[config.mk]
export PLATFORM = asap7
export DESIGN_NAME = arb_rr_4input
export DESIGN_NICKNAME = d
export VERILOG_FILES = /design/src/rtl/arb_rr_4input.sv
export SDC_FILE = /design/constraint.sdc
export NUM_CORES = 1
export LEC_CHECK = 0
export BUFFER_PORTS_ARGS = -buffer_cell BUFx2_ASAP7_75t_R
export CORE_MARGIN = 2.5
export CORE_UTILIZATION = 35
export CORNER = BC
export DETAILED_ROUTE_END_ITERATION = 12
export GPL_TIMING_DRIVEN = 0
export SYNTH_ARGS = -nofsm -noshare
export SYNTH_HDL_FRONTEND = slang
export SYNTH_SLANG_ARGS = --single-unit
[constraint.sdc]
# times in ps, capacitances in fF
create_clock -name clk -period 380 [get_ports clk]
set_clock_uncertainty 5 [all_clocks]
set_input_delay 76 -clock clk [delete_from_list [all_inputs] [get_ports clk]]
set_output_delay 76 -clock clk [all_outputs]
set_load 2 [all_outputs]
[src/rtl/arb_rr_4input.sv]
// -----------------------------------------------------------------------------
// arb_rr_4input
//
// Four-requester round-robin arbiter with grant hold. A requester that wins
// keeps the resource for as long as its request stays high; when it lets go,
// the grant drops for at least one cycle before the next winner is chosen.
// The search for the next winner starts just past the most recent winner, so
// every active requester is served in turn.
//
// Optional feature (macro ARB_TIMEOUT_EN):
//   When defined, an owner is forced off after MAX_HOLD consecutive granted
//   cycles. The revocation raises a one-cycle timeout pulse and masks that
//   requester until it lowers its request. When undefined, there is no hold
//   counter and no mask, timeout is tied low and grants are held
//   indefinitely.
//
// Parameters:
//   MAX_HOLD  maximum consecutive granted cycles (2..255), ARB_TIMEOUT_EN only
//
// Ports:
//   clk       rising-edge clock for all state
//   reset     synchronous active-low reset (0 = reset asserted)
//   req       request lines, bit i = requester i wants or holds the resource
//   grant     registered one-hot (or all-zero) grant
//   grant_id  registered index of the current or most recent grant holder
//   busy      registered, high exactly when grant is nonzero
//   timeout   registered one-cycle pulse when a grant is revoked by the limit
// -----------------------------------------------------------------------------
module arb_rr_4input #(
    parameter int unsigned MAX_HOLD = 16
) (
    input  logic       clk,
    input  logic       reset,
    input  logic [3:0] req,
    output logic [3:0] grant,
    output logic [1:0] grant_id,
    output logic       busy,
    output logic       timeout
);

    // Reject out-of-range configurations at elaboration time.
    if (MAX_HOLD < 2 || MAX_HOLD > 255) begin : g_bad_max_hold
        $error("arb_rr_4input: MAX_HOLD must be in 2..255");
    end

    typedef enum logic {
        IDLE = 1'b0,
        OWN  = 1'b1
    } state_e;

    state_e     state_q,    state_d;
    logic [3:0] grant_q,    grant_d;
    logic [1:0] grant_id_q, grant_id_d;
    logic       busy_q,     busy_d;
    logic [1:0] ptr_q,      ptr_d;

`ifdef ARB_TIMEOUT_EN
    logic       timeout_q,  timeout_d;
    logic [7:0] hold_cnt_q, hold_cnt_d;
    logic [3:0] mask_q,     mask_d;
`endif

    // Requests allowed to compete in IDLE.
    logic [3:0] eligible;
    logic       pick_valid;
    logic [1:0] pick_idx;

`ifdef ARB_TIMEOUT_EN
    assign eligible = req & ~mask_q;
`else
    assign eligible = req;
`endif

    // -------------------------------------------------------------------------
    // Round-robin search: first set bit of vec visiting ptr, ptr+1, ... with
    // 2-bit wraparound. The found flag keeps the earliest hit in that order.
    // -------------------------------------------------------------------------
    always_comb begin
        logic [1:0] idx;
        pick_valid = 1'b0;
        pick_idx   = 2'd0;
        for (int k = 0; k < 4; k++) begin
            idx = ptr_q + 2'(k);
            if (!pick_valid && eligible[idx]) begin
                pick_valid = 1'b1;
                pick_idx   = idx;
            end
        end
    end

    // -------------------------------------------------------------------------
    // Next-state and next-output logic.
    // -------------------------------------------------------------------------
    // NOTE: every variable gets a default before the case statement so no
    // path leaves one unassigned, which would otherwise infer a latch.
    always_comb begin
        state_d    = state_q;
        grant_d    = grant_q;
        grant_id_d = grant_id_q;
        busy_d     = busy_q;
        ptr_d      = ptr_q;
`ifdef ARB_TIMEOUT_EN
        timeout_d  = 1'b0;
        hold_cnt_d = hold_cnt_q;
        // A mask bit lasts only while its request stays high.
        mask_d     = mask_q & req;
`endif

        unique case (state_q)
            IDLE: begin
                grant_d = 4'b0000;
                busy_d  = 1'b0;
                if (pick_valid) begin
                    grant_d    = 4'b0001 << pick_idx;
                    grant_id_d = pick_idx;
                    busy_d     = 1'b1;
                    ptr_d      = pick_idx + 2'd1;
                    state_d    = OWN;
`ifdef ARB_TIMEOUT_EN
                    // The first granted cycle counts as cycle 1.
                    hold_cnt_d = 8'd1;
`endif
                end
            end

            OWN: begin
                // Other request bits are deliberately ignored here; only the
                // owner's line decides whether the grant continues.
                if (!req[grant_id_q]) begin
                    grant_d = 4'b0000;
                    busy_d  = 1'b0;
                    state_d = IDLE;
`ifdef ARB_TIMEOUT_EN
                    hold_cnt_d = 8'd0;
                end else if (hold_cnt_q == 8'(MAX_HOLD)) begin
                    // Cycle MAX_HOLD was the last granted one: revoke and
                    // keep this requester out until it drops its request.
                    grant_d            = 4'b0000;
                    busy_d             = 1'b0;
                    state_d            = IDLE;
                    timeout_d          = 1'b1;
                    mask_d[grant_id_q] = 1'b1;
                    hold_cnt_d         = 8'd0;
                end else begin
                    hold_cnt_d = hold_cnt_q + 8'd1;
`endif
                end
            end

            default: begin
                state_d = IDLE;
                grant_d = 4'b0000;
                busy_d  = 1'b0;
            end
        endcase
    end

    // -------------------------------------------------------------------------
    // State registers with synchronous active-low reset.
    // -------------------------------------------------------------------------
    // NOTE: sequential state uses non-blocking assignments so every flop
    // samples the pre-edge values regardless of statement order.
    always_ff @(posedge clk) begin
        if (!reset) begin
            state_q    <= IDLE;
            grant_q    <= 4'b0000;
            grant_id_q <= 2'd0;
            busy_q     <= 1'b0;
            ptr_q      <= 2'd0;
`ifdef ARB_TIMEOUT_EN
            timeout_q  <= 1'b0;
            hold_cnt_q <= 8'd0;
            mask_q     <= 4'b0000;
`endif
        end else begin
            state_q    <= state_d;
            grant_q    <= grant_d;
            grant_id_q <= grant_id_d;
            busy_q     <= busy_d;
            ptr_q      <= ptr_d;
`ifdef ARB_TIMEOUT_EN
            timeout_q  <= timeout_d;
            hold_cnt_q <= hold_cnt_d;
            mask_q     <= mask_d;
`endif
        end
    end

    assign grant    = grant_q;
    assign grant_id = grant_id_q;
    assign busy     = busy_q;
`ifdef ARB_TIMEOUT_EN
    assign timeout  = timeout_q;
`else
    assign timeout  = 1'b0;
`endif

endmodule

==> flow_summary.yaml, run 1 <==
cells_and_area:
  syn_to_final_growth_pct: 24.88
  final.fill_count: 123
  layout.nets: 95
  insertedDiodeCount: 0
  drive_above_1_share: 0.4023
  most-common-layout-cells: "BUFx2_ASAP7_75t_R, INVx1_ASAP7_75t_R, DFFHQNx1_ASAP7_75t_R"
  layout_commonest_cell: "BUFx2_ASAP7_75t_R"
critical_path:
  critPathSlowestCell: "DFFHQNx1_ASAP7_75t_R"
  cp_cell_instances: "INVx1, BUFx2"
  rr_worst_depth: 5
  worstReg2RegStart: "grant_id[0]"
  worst_ep_arrival_time_ps: 107
  path_delay_family: "flip-flops"
  critical_path.reg2reg.endpoint: "grant[0]"
  startpoint_type_of_the_worst_setup_path: "register"
  critPathBufInv: 2
  required_ps: 299
  setup.worst_path.end_class: "output pin"
  critPathKind: "register to output pin"
  cp_num_cells: 2
  largest_incremental_delay_on_the_critical_path_ps: 51
  r2r_slack_ps: 213
  worst-path-max-fanout: 6
  timing.critical_path.from: "grant_id[0]"
global_routing:
  wire_length_of_the_first_global_routing_pass_um: 255
  first_global_vias: 573
  grt_max_degree: 11
  grt.total_usage: 0.02039
  remaining_global_route_overflow: 0
drt:
  ant_nets: 0
  wl_per_cell_um: 1.281
  num_vias: 586
  drtIter0Drc: 16
  post_drt_via_cell_ratio: 4.843
  routed_wl_um: 155
  drtPass1Iterations: 2
  post-route-drc-count: 0
die:
  num_rows: 17
  start_util: 0.3800
  die_h_um: 9.894
  design.portCount: 14
  core_region_area_um2: 22.06
  floorplan.die_area_um2: 97.89
  die_boundary_width_um: 9.894
synthesis:
  yosys_warnings: 1
  synthFlopType: "DFFHQNx1_ASAP7_75t_R"
  synth_fp_nets: 78
  ys_ff_latch: 10
  synthesis.instances: 72
  synth_cell_type_count: 21
  syn_avg_cell_area_um2: 0.1164
  synth-seq-area-share: 0.3478
  postSynth.asyncResetShare: 0
  mappedNetlistArea_um2: 8.383
pwr:
  p_per_area_mw_per_mm2: 10850
  vdd_drop_max_uv: 3748
  power.static_leakage_nw: 5.755
  fin_total_pwr_w: 0.0001135
sta:
  max_clock_freq_mhz: 5327
  final-setup-viol-count: 0
  worst_pin_slew_ps: 43.04
  min_period_ps: 187.7
  slew-limit-headroom: 0.8655
  final_hold_viol_count: 0
  final_max_slew_viol_count: 0
  rsz0062_at_grt: "false"
  layout_worst_path_cycle_share: 0.4940
  tns_ps: 0
place:
  gp_congestion: 0.4385
  port-buffer-count: 12
  place.detailed.hpwl_um: 134
clock_tree:
  cts_inserted_buffers: 3
  cts.repair.resized: 0
  clk_transition_reported_paths_ps: 12
  clockBufferDepth: 2
  clock-sinks: 10
  hold_buffers: 0
  cts_max_level: 1
  ctsRootBufferMaster: "BUFx2_ASAP7_75t_R"
  postCtsSetupBuffers: 0
  tritoncts_clock_tree: "done"
  clkLatencyLatePin_ps: 28
flow_run:
  max-cap-violations: 0
hold_path:
  whs_endpoint: "grant[3]"
  hold_path_class: "register to register"
  min_delay_path_depth: 2
  timing.hold.worst.start: "grant[3]"
outcome:
  outcome: "finished, final reports clean"
==> cell type report <==
type                    instances  area, um^2  share of cell area
flip-flops and latches         10       2.916              0.2786
multi-input cells              44       4.491              0.4290
well taps                      34      0.9914             0.09471
plain buffers                   3      0.2916             0.02786
repair buffers                 12      0.8748             0.08357
clock buffers                   3      0.2187             0.02089
inverters                      14      0.6415             0.06128
tie cells                       1     0.04374            0.004178
==> sequential cells by signal (all words and copies together), names as in the netlist <==
| name | flops |
|---|---|
| busy | 1 |
| state_q | 1 |
| grant_id | 2 |
| ptr_q | 2 |
| grant | 4 |
==> worst max-delay path by stage <==
stage,end
2_1_floorplan,ptr_q[1]
3_3_place_gp,ptr_q[1]
3_5_place_dp,ptr_q[1]
4_1_cts,grant_id[0]
5_1_grt,grant_id[0]
6_report,grant_id[0]
==> power by group <==
group          switching, W  internal, W  total [W]
Clock             0.0000121    0.0000106  0.0000227
Combinational     0.0000215    0.0000191  0.0000406
Sequential       0.00000359    0.0000466  0.0000502
Total             0.0000372    0.0000763   0.000114
==> routing by layer <==
layer  wire, um  vias up  track usage  share of wire
M2           64      292      0.04100           0.41
M3           77       16      0.03800           0.50
M7            0        -            0              0
M5            7        0     0.006196          0.045
M1            -      267            -              -
M6            0        0            0              0
M4            6       11      0.01471          0.039
==> kinds of logic after synthesis <==
group                  Yosys count  share of synthesized area
and+or+nand+nor                 22                     0.2609
DFF                             10                     0.3478
buffers and inverters           17                     0.1113
AOI/OAI and AO/OA               22                     0.2748
other                            1                   0.005217
==> per-stage QoR <==
stage          hold slack, ps  area (um^2)  cells  worst slack (ps)  utilization
2_1_floorplan           38.55        8.384     72             186.0            -
3_3_place_gp            39.81        10.25    118             160.9       0.4646
3_5_place_dp            40.10        10.25    118             160.4       0.4646
4_1_cts                 40.44        10.47    121             191.4       0.4746
5_1_grt                 42.07        10.47    121             186.4       0.4746
6_report                40.33        10.47    121             192.3       0.4746
==> cell usage after synthesis (2+ instances only) <==
cell type             number  area (um^2)
AO21x1_ASAP7_75t_R         6       0.5249
AOI21x1_ASAP7_75t_R        4       0.4666
BUFx2_ASAP7_75t_R          2       0.1458
DFFHQNx1_ASAP7_75t_R      10        2.916
INVx1_ASAP7_75t_R         12       0.5249
INVx2_ASAP7_75t_R          2       0.1166
NAND2x1_ASAP7_75t_R        6       0.5249
NOR2x1_ASAP7_75t_R         3       0.2624
NOR3x1_ASAP7_75t_R         2       0.3208
OA211x2_ASAP7_75t_R        5       0.5832
OA21x2_ASAP7_75t_R         6       0.6124
OR3x1_ASAP7_75t_R          5       0.4374
==> worst reg2reg max path: cells and delay by family (launching register included) <==
kind / cells / stage delay, ps
DFF: 1 / 52
and+or+nand+nor: 2 / 35
AOI/OAI and AO/OA: 3 / 64
Note: power is estimated with default switching activity, not from simulation.
==> run 2, diff against run 1 <==
Settings changed: ABC_AREA set to 1, CORE_ASPECT_RATIO set to 1.75.
Clock period 380 ps to 190 ps, I/O delays scaled along.
==> flow_summary.yaml, run 2 <==
cells_and_area:
  insertedDiodeCount: 0
  largest_register_ff_count: 4
  syn_to_final_growth_pct: 26.91
  final_core_util: 0.4782
  final_design_area_no_fill_um2: 15.06
  layout_commonest_cell: "NAND2x1_ASAP7_75t_R"
  layout.nets: 130
  most-common-layout-cells: "NAND2x1_ASAP7_75t_R, INVx1_ASAP7_75t_R, BUFx2_ASAP7_75t_R, AOI21x1_ASAP7_75t_R, OA21x2_ASAP7_75t_R"
  drive_above_1_share: 0.4146
  final.fill_count: 185
synthesis:
  yosys_warnings: 1
  post_synth_most_frequent_cells: "NAND2x1_ASAP7_75t_R, INVx1_ASAP7_75t_R, AOI21x1_ASAP7_75t_R, DFFHQNx1_ASAP7_75t_R, OA21x2_ASAP7_75t_R"
  synth_fp_nets: 111
  synth.most_common_cell: "NAND2x1_ASAP7_75t_R"
  post-synth-top-area-fraction: 0.2457
  synthFlopType: "DFFHQNx1_ASAP7_75t_R"
  mappedNetlistArea_um2: 11.87
  synth_cell_type_count: 22
  synth-seq-area-share: 0.2457
  synthesis.instances: 105
  postSynth.asyncResetShare: 0
  syn_avg_cell_area_um2: 0.1130
  ys_ff_latch: 10
  synth.largest_area_cell: "DFFHQNx1_ASAP7_75t_R"
  netlist_top_cells_area: "DFFHQNx1_ASAP7_75t_R, NAND2x1_ASAP7_75t_R, AOI21x1_ASAP7_75t_R, OA21x2_ASAP7_75t_R, INVx1_ASAP7_75t_R"
critical_path:
  worstReg2RegStart: "ptr_q[0]"
  worst_ep_arrival_time_ps: 231
  startpoint_type_of_the_worst_setup_path: "register"
  rr_worst_depth: 10
  r2r_slack_ps: -28
  critPathBufInv: 2
  setup.worst_path.end_class: "register"
  cp_cell_instances: "BUFx12f, XOR2x1, OAI21x1, NAND2x2, NOR2x1, NAND3x1, AOI21x1, INVx3, NAND2x1, AOI21x1"
  critPathKind: "register to register"
  critPathSlowestCell: "DFFHQNx2_ASAP7_75t_R"
  critical_path.most_common_cell: "AOI21x1_ASAP7_75t_R"
  critical_path.reg2reg.endpoint: "grant[3]"
  worst-path-max-fanout: 5
  required_ps: 203
  path_delay_family: "flip-flops"
  largest_incremental_delay_on_the_critical_path_ps: 52
  timing.critical_path.from: "ptr_q[0]"
pwr:
  combinationalPowerShare: 0.692
  p_per_area_mw_per_mm2: 46600
  seqPwrFrac: 0.220
  p_int_w: 0.0003596
  vdd_drop_max_uv: 10070
  power.net_switching_w: 0.0003423
  p_sw_frac: 0.4877
  power.static_leakage_nw: 8.871
  clock_power_share: 0.088
drt:
  drtPass1Iterations: 2
  post_drt_via_cell_ratio: 4.559
  drtIter0Drc: 20
  wl_per_cell_um: 1.175
  m4_length_um: 16
  num_vias: 807
  ant_nets: 0
  post-route-drc-count: 0
  routed_wl_um: 208
  drt-m2-wl_um: 67
  m3RoutedLength_um: 113
sta:
  final_max_slew_viol_count: 0
  rsz0062_at_grt: "true"
  final-setup-viol-count: 10
  slew-limit-headroom: 0.8450
  fin_ws_ps: -28.04
  max_clock_freq_mhz: 4586
  worst_pin_slew_ps: 49.60
  min_period_ps: 218.0
  final_hold_viol_count: 0
  layout_worst_path_cycle_share: 1.148
outcome:
  outcome: "finished with violations"
  violated_checks: "setup timing"
place:
  place.detailed.hpwl_um: 183
  port-buffer-count: 12
  gp_congestion: 0.4756
  detailed_place.area_um2: 14.32
clock_tree:
  tritoncts_clock_tree: "done"
  cts_inserted_buffers: 3
  cts_max_level: 1
  clkLatencyLatePin_ps: 29
  hold_buffers: 0
  clk_transition_reported_paths_ps: 15
  clockBufferDepth: 2
  ctsRootBufferMaster: "BUFx2_ASAP7_75t_R"
  clock-sinks: 10
hold_path:
  hold_path_class: "input port to register"
  min_delay_path_depth: 2
  timing.hold.worst.start: "reset"
  whs_endpoint: "state_q"
global_routing:
  grt_max_degree: 8
  remaining_global_route_overflow: 0
  wire_length_of_the_first_global_routing_pass_um: 352
  grt.total_usage: 0.02304
  first_global_vias: 823
die:
  num_rows: 27
  floorplan.die_area_um2: 119.4
  core_region_area_um2: 31.49
  design.portCount: 14
  die_boundary_width_um: 9.401
  start_util: 0.3768
  die_h_um: 12.70
flow_run:
  max-cap-violations: 0
run 2: timing repair:
item	in CTS	in global routing
setup endpoints to repair	10	10
gates resized for setup	6	0
setup buffers	1	0
pin swaps	4	0
gates cloned	1	0
run 2: power groups by stage:
stage	registers [W]	clock network, W	logic, W
final	0.000154	0.0000621	0.000486
after detailed placement	0.000155	0	0.000469
after global routing	0.000156	0.0000656	0.000512
after CTS	0.000154	0.0000630	0.000493
after global placement	0.000154	0	0.000467
after floorplan	0.000153	0	0.000414
run 2: logic make-up (layout without fill, tap and decap cells):
| logic type | after synthesis | in the layout | synth area share |
|---|---|---|---|
| AOI/OAI and AO/OA | 30 | 30 | 0.2801 |
| xor gates and xnor gates | 2 | 2 | 0.02826 |
| buffers and inverters | 25 | 43 | 0.1278 |
| DFF | 10 | 10 | 0.2457 |
| other | 1 | 1 | 0.003686 |
| and+or+nand+nor | 37 | 37 | 0.3145 |
run 2: worst max path at each step:
stage / endpoint / slack, ps / cells after the start
floorplan: busy / -23 / 11
global placement: grant[2] / -36 / 12
detailed placement: grant[2] / -38 / 12
CTS: grant[2] / -28 / 11
global route: grant[2] / -37 / 10
finish: grant[3] / -28 / 10
run 2: per-stage QoR:
| stage | worst slack, ps | total power [W] | TNS, ps | cells | hold WS, ps |
|---|---|---|---|---|---|
| 2_1_floorplan | -22.58 | 0.0005666 | -181.4 | 105 | 33.23 |
| 3_3_place_gp | -36.33 | 0.0006214 | -305.4 | 171 | 41.14 |
| 3_5_place_dp | -37.63 | 0.0006235 | -313.8 | 171 | 40.32 |
| 4_1_cts | -28.19 | 0.0007100 | -233.0 | 177 | 17.32 |
| 5_1_grt | -37.50 | 0.0007327 | -310.1 | 177 | 16.63 |
| 6_report | -28.04 | 0.0007019 | -229.9 | 177 | 17.68 |
run 2: cell type report:
class                           count  area, um^2  share of cell area
Buffer                              3      0.4520             0.03001
Clock buffer                        4      0.3353             0.02227
Inverter                           22       1.079             0.07164
Multi-Input combinational cell     69       7.567              0.5024
Sequential cell                    10       2.931              0.1946
Tap cell                           54       1.575              0.1046
Tie cell                            1     0.04374            0.002904
Timing Repair Buffer               14       1.079             0.07164
run 2: layer usage:
| layer | part of all wire | global-route usage |
|---|---|---|
| M3 | 0.54 | 0.05066 |
| M5 | 0.053 | 0.01201 |
| M4 | 0.077 | 0.01189 |
| M7 | 0 | 0 |
| M2 | 0.32 | 0.03674 |
| M6 | 0 | 0 |
==> run 3, diff against run 2 <==
Settings changed: CORE_ASPECT_RATIO 1.75 to 0.9, CTS_CLUSTER_SIZE set to 25, TNS_END_PERCENT set to 100.
==> flow_summary.yaml, run 3 (same netlist as run 2, synthesis figures left out) <==
sta:
  fin_ws_ps: -29.03
  max_clock_freq_mhz: 4566
  final-setup-viol-count: 10
  worst_pin_slew_ps: 49.78
  layout_worst_path_cycle_share: 1.153
  tns_ps: -227.1
  min_period_ps: 219.0
  final_max_slew_viol_count: 0
  final_hold_viol_count: 0
  slew-limit-headroom: 0.8444
  rsz0062_at_grt: "true"
outcome:
  outcome: "finished with violations"
  violated_checks: "setup timing"
cells_and_area:
  footprint_of_the_multi_input_gates_um2: 7.815
  largest_register_ff_count: 4
  final.fill_count: 196
  layout.nets: 132
  syn_to_final_growth_pct: 27.03
  final-instance-count-excl-fill: 163
  final-seq-area_um2: 2.931
  insertedDiodeCount: 0
  final_design_area_no_fill_um2: 15.08
  most-common-layout-cells: "INVx1_ASAP7_75t_R, BUFx2_ASAP7_75t_R, NAND2x1_ASAP7_75t_R, AOI21x1_ASAP7_75t_R"
  final_core_util: 0.4859
  drive_above_1_share: 0.4480
clock_tree:
  tritoncts_clock_tree: "done"
  clockBufferDepth: 2
  ctsRootBufferMaster: "BUFx2_ASAP7_75t_R"
  cts_inserted_buffers: 3
  clk_transition_reported_paths_ps: 16
  cts_max_level: 1
  hold_buffers: 0
  clock-sinks: 10
  clkLatencyLatePin_ps: 30
global_routing:
  first_global_vias: 830
  grt_max_degree: 8
  remaining_global_route_overflow: 0
  wire_length_of_the_first_global_routing_pass_um: 365
  grt.total_usage: 0.02415
die:
  num_rows: 19
  design.portCount: 14
  start_util: 0.3825
  floorplan.die_area_um2: 117.2
  die_boundary_width_um: 11.14
  core_region_area_um2: 31.03
  die_h_um: 10.52
place:
  pre_cts_slack_ps: -37.05
  place.detailed.hpwl_um: 179.2
  detailed_place.area_um2: 13.85
  gp_congestion: 0.4860
  place_inst: 155
  port-buffer-count: 12
hold_path:
  whs_endpoint: "state_q"
  min_delay_path_depth: 2
  timing.hold.worst.start: "reset"
  hold_path_class: "input port to register"
critical_path:
  cp_cell_instances: "BUFx4f, OAI21x1, NAND2x2, NAND2x2, INVx3, NAND2x2, NOR2x1, AOI21x1, INVx3, NAND2x1, AOI21x1"
  critical_path.reg2reg.endpoint: "grant[3]"
  critical_path.most_common_cell: "NAND2x2_ASAP7_75t_R"
  rr_worst_depth: 11
  timing.critical_path.from: "ptr_q[0]"
  required_ps: 213
  critPathBufInv: 3
  worst-path-max-fanout: 5
  path_delay_family: "simple AND/OR/NAND/NOR gates"
  critPathKind: "register to register"
  critPathSlowestCell: "DFFHQNx2_ASAP7_75t_R"
  largest_incremental_delay_on_the_critical_path_ps: 54
  worst_ep_arrival_time_ps: 242
  cp_num_cells: 11
  startpoint_type_of_the_worst_setup_path: "register"
  worstReg2RegStart: "ptr_q[0]"
  setup.worst_path.end_class: "register"
  r2r_slack_ps: -29
flow_run:
  max-cap-violations: 0
drt:
  drtPass1Iterations: 3
  post-route-drc-count: 0
  wl_per_cell_um: 1.325
  post_drt_via_cell_ratio: 4.982
  drtIter0Drc: 5
  ant_nets: 0
  routed_wl_um: 216
  num_vias: 812
pwr:
  vdd_drop_max_uv: 7262
  power.static_leakage_nw: 9.491
  p_per_area_mw_per_mm2: 48550
[run 3: per-layer routing]
layer | GRT usage | routed length (um) | share of wire | vias up
M2 | 0.05393 | 102 | 0.47 | 422
M5 | 0.005256 | 4 | 0.019 | 0
M1 | - | - | - | 358
M6 | 0 | 0 | 0 | 0
M4 | 0.01688 | 16 | 0.074 | 9
M7 | 0 | 0 | 0 | -
M3 | 0.04219 | 93 | 0.43 | 23
[run 3: worst register-to-register path: cells and delay by family (launching register included)]
family                 cells  stage delay [ps]
flip-flops                 1               54
AND/OR/NAND/NOR            5               67
AO/OA/AOI/OAI              3               48
buffers and inverters      3               43
[run 3: worst max-delay path by stage]
stage	endpoint	slack [ps]
3_3_place_gp	grant[2]	-36
5_1_grt	grant[3]	-36
4_1_cts	grant[3]	-30
6_report	grant[3]	-29
2_1_floorplan	busy	-23
3_5_place_dp	grant[2]	-37
[run 3: layout make-up]
cell class                 count  share of cell area
timing repair buffer          16             0.08704
multi-input combinational     69              0.5184
clock buffer                   4             0.02224
tie                            1            0.002901
sequential                    10              0.1944
inverter                      22             0.07157
buffer                         3             0.02998
tap                           38             0.07350
[run 3: per-stage QoR]
stage                     hold slack (ps)  power (W)
after detailed placement            40.72  0.0006219
after global routing                17.06  0.0007621
after CTS                           17.62  0.0007132
after global placement              40.37  0.0006194
final                               17.39  0.0007319
after floorplan                     33.23  0.0005666
[run 3: timing repair]
item | CTS | global route
resized for setup | 4 | 5
endpoints found under the setup margin | 10 | 10
setup buffers | 3 | 0
gates cloned | 1 | 0
pin swaps | 11 | 9
hold endpoints to repair | 0 | 0
[run 3: where the power goes]
group          leakage [nW]  switching, W  internal, W  total [W]
Sequential             1.65     0.0000217     0.000133   0.000154
Combinational          7.62      0.000305     0.000208   0.000514
Clock                 0.217     0.0000299    0.0000338  0.0000637
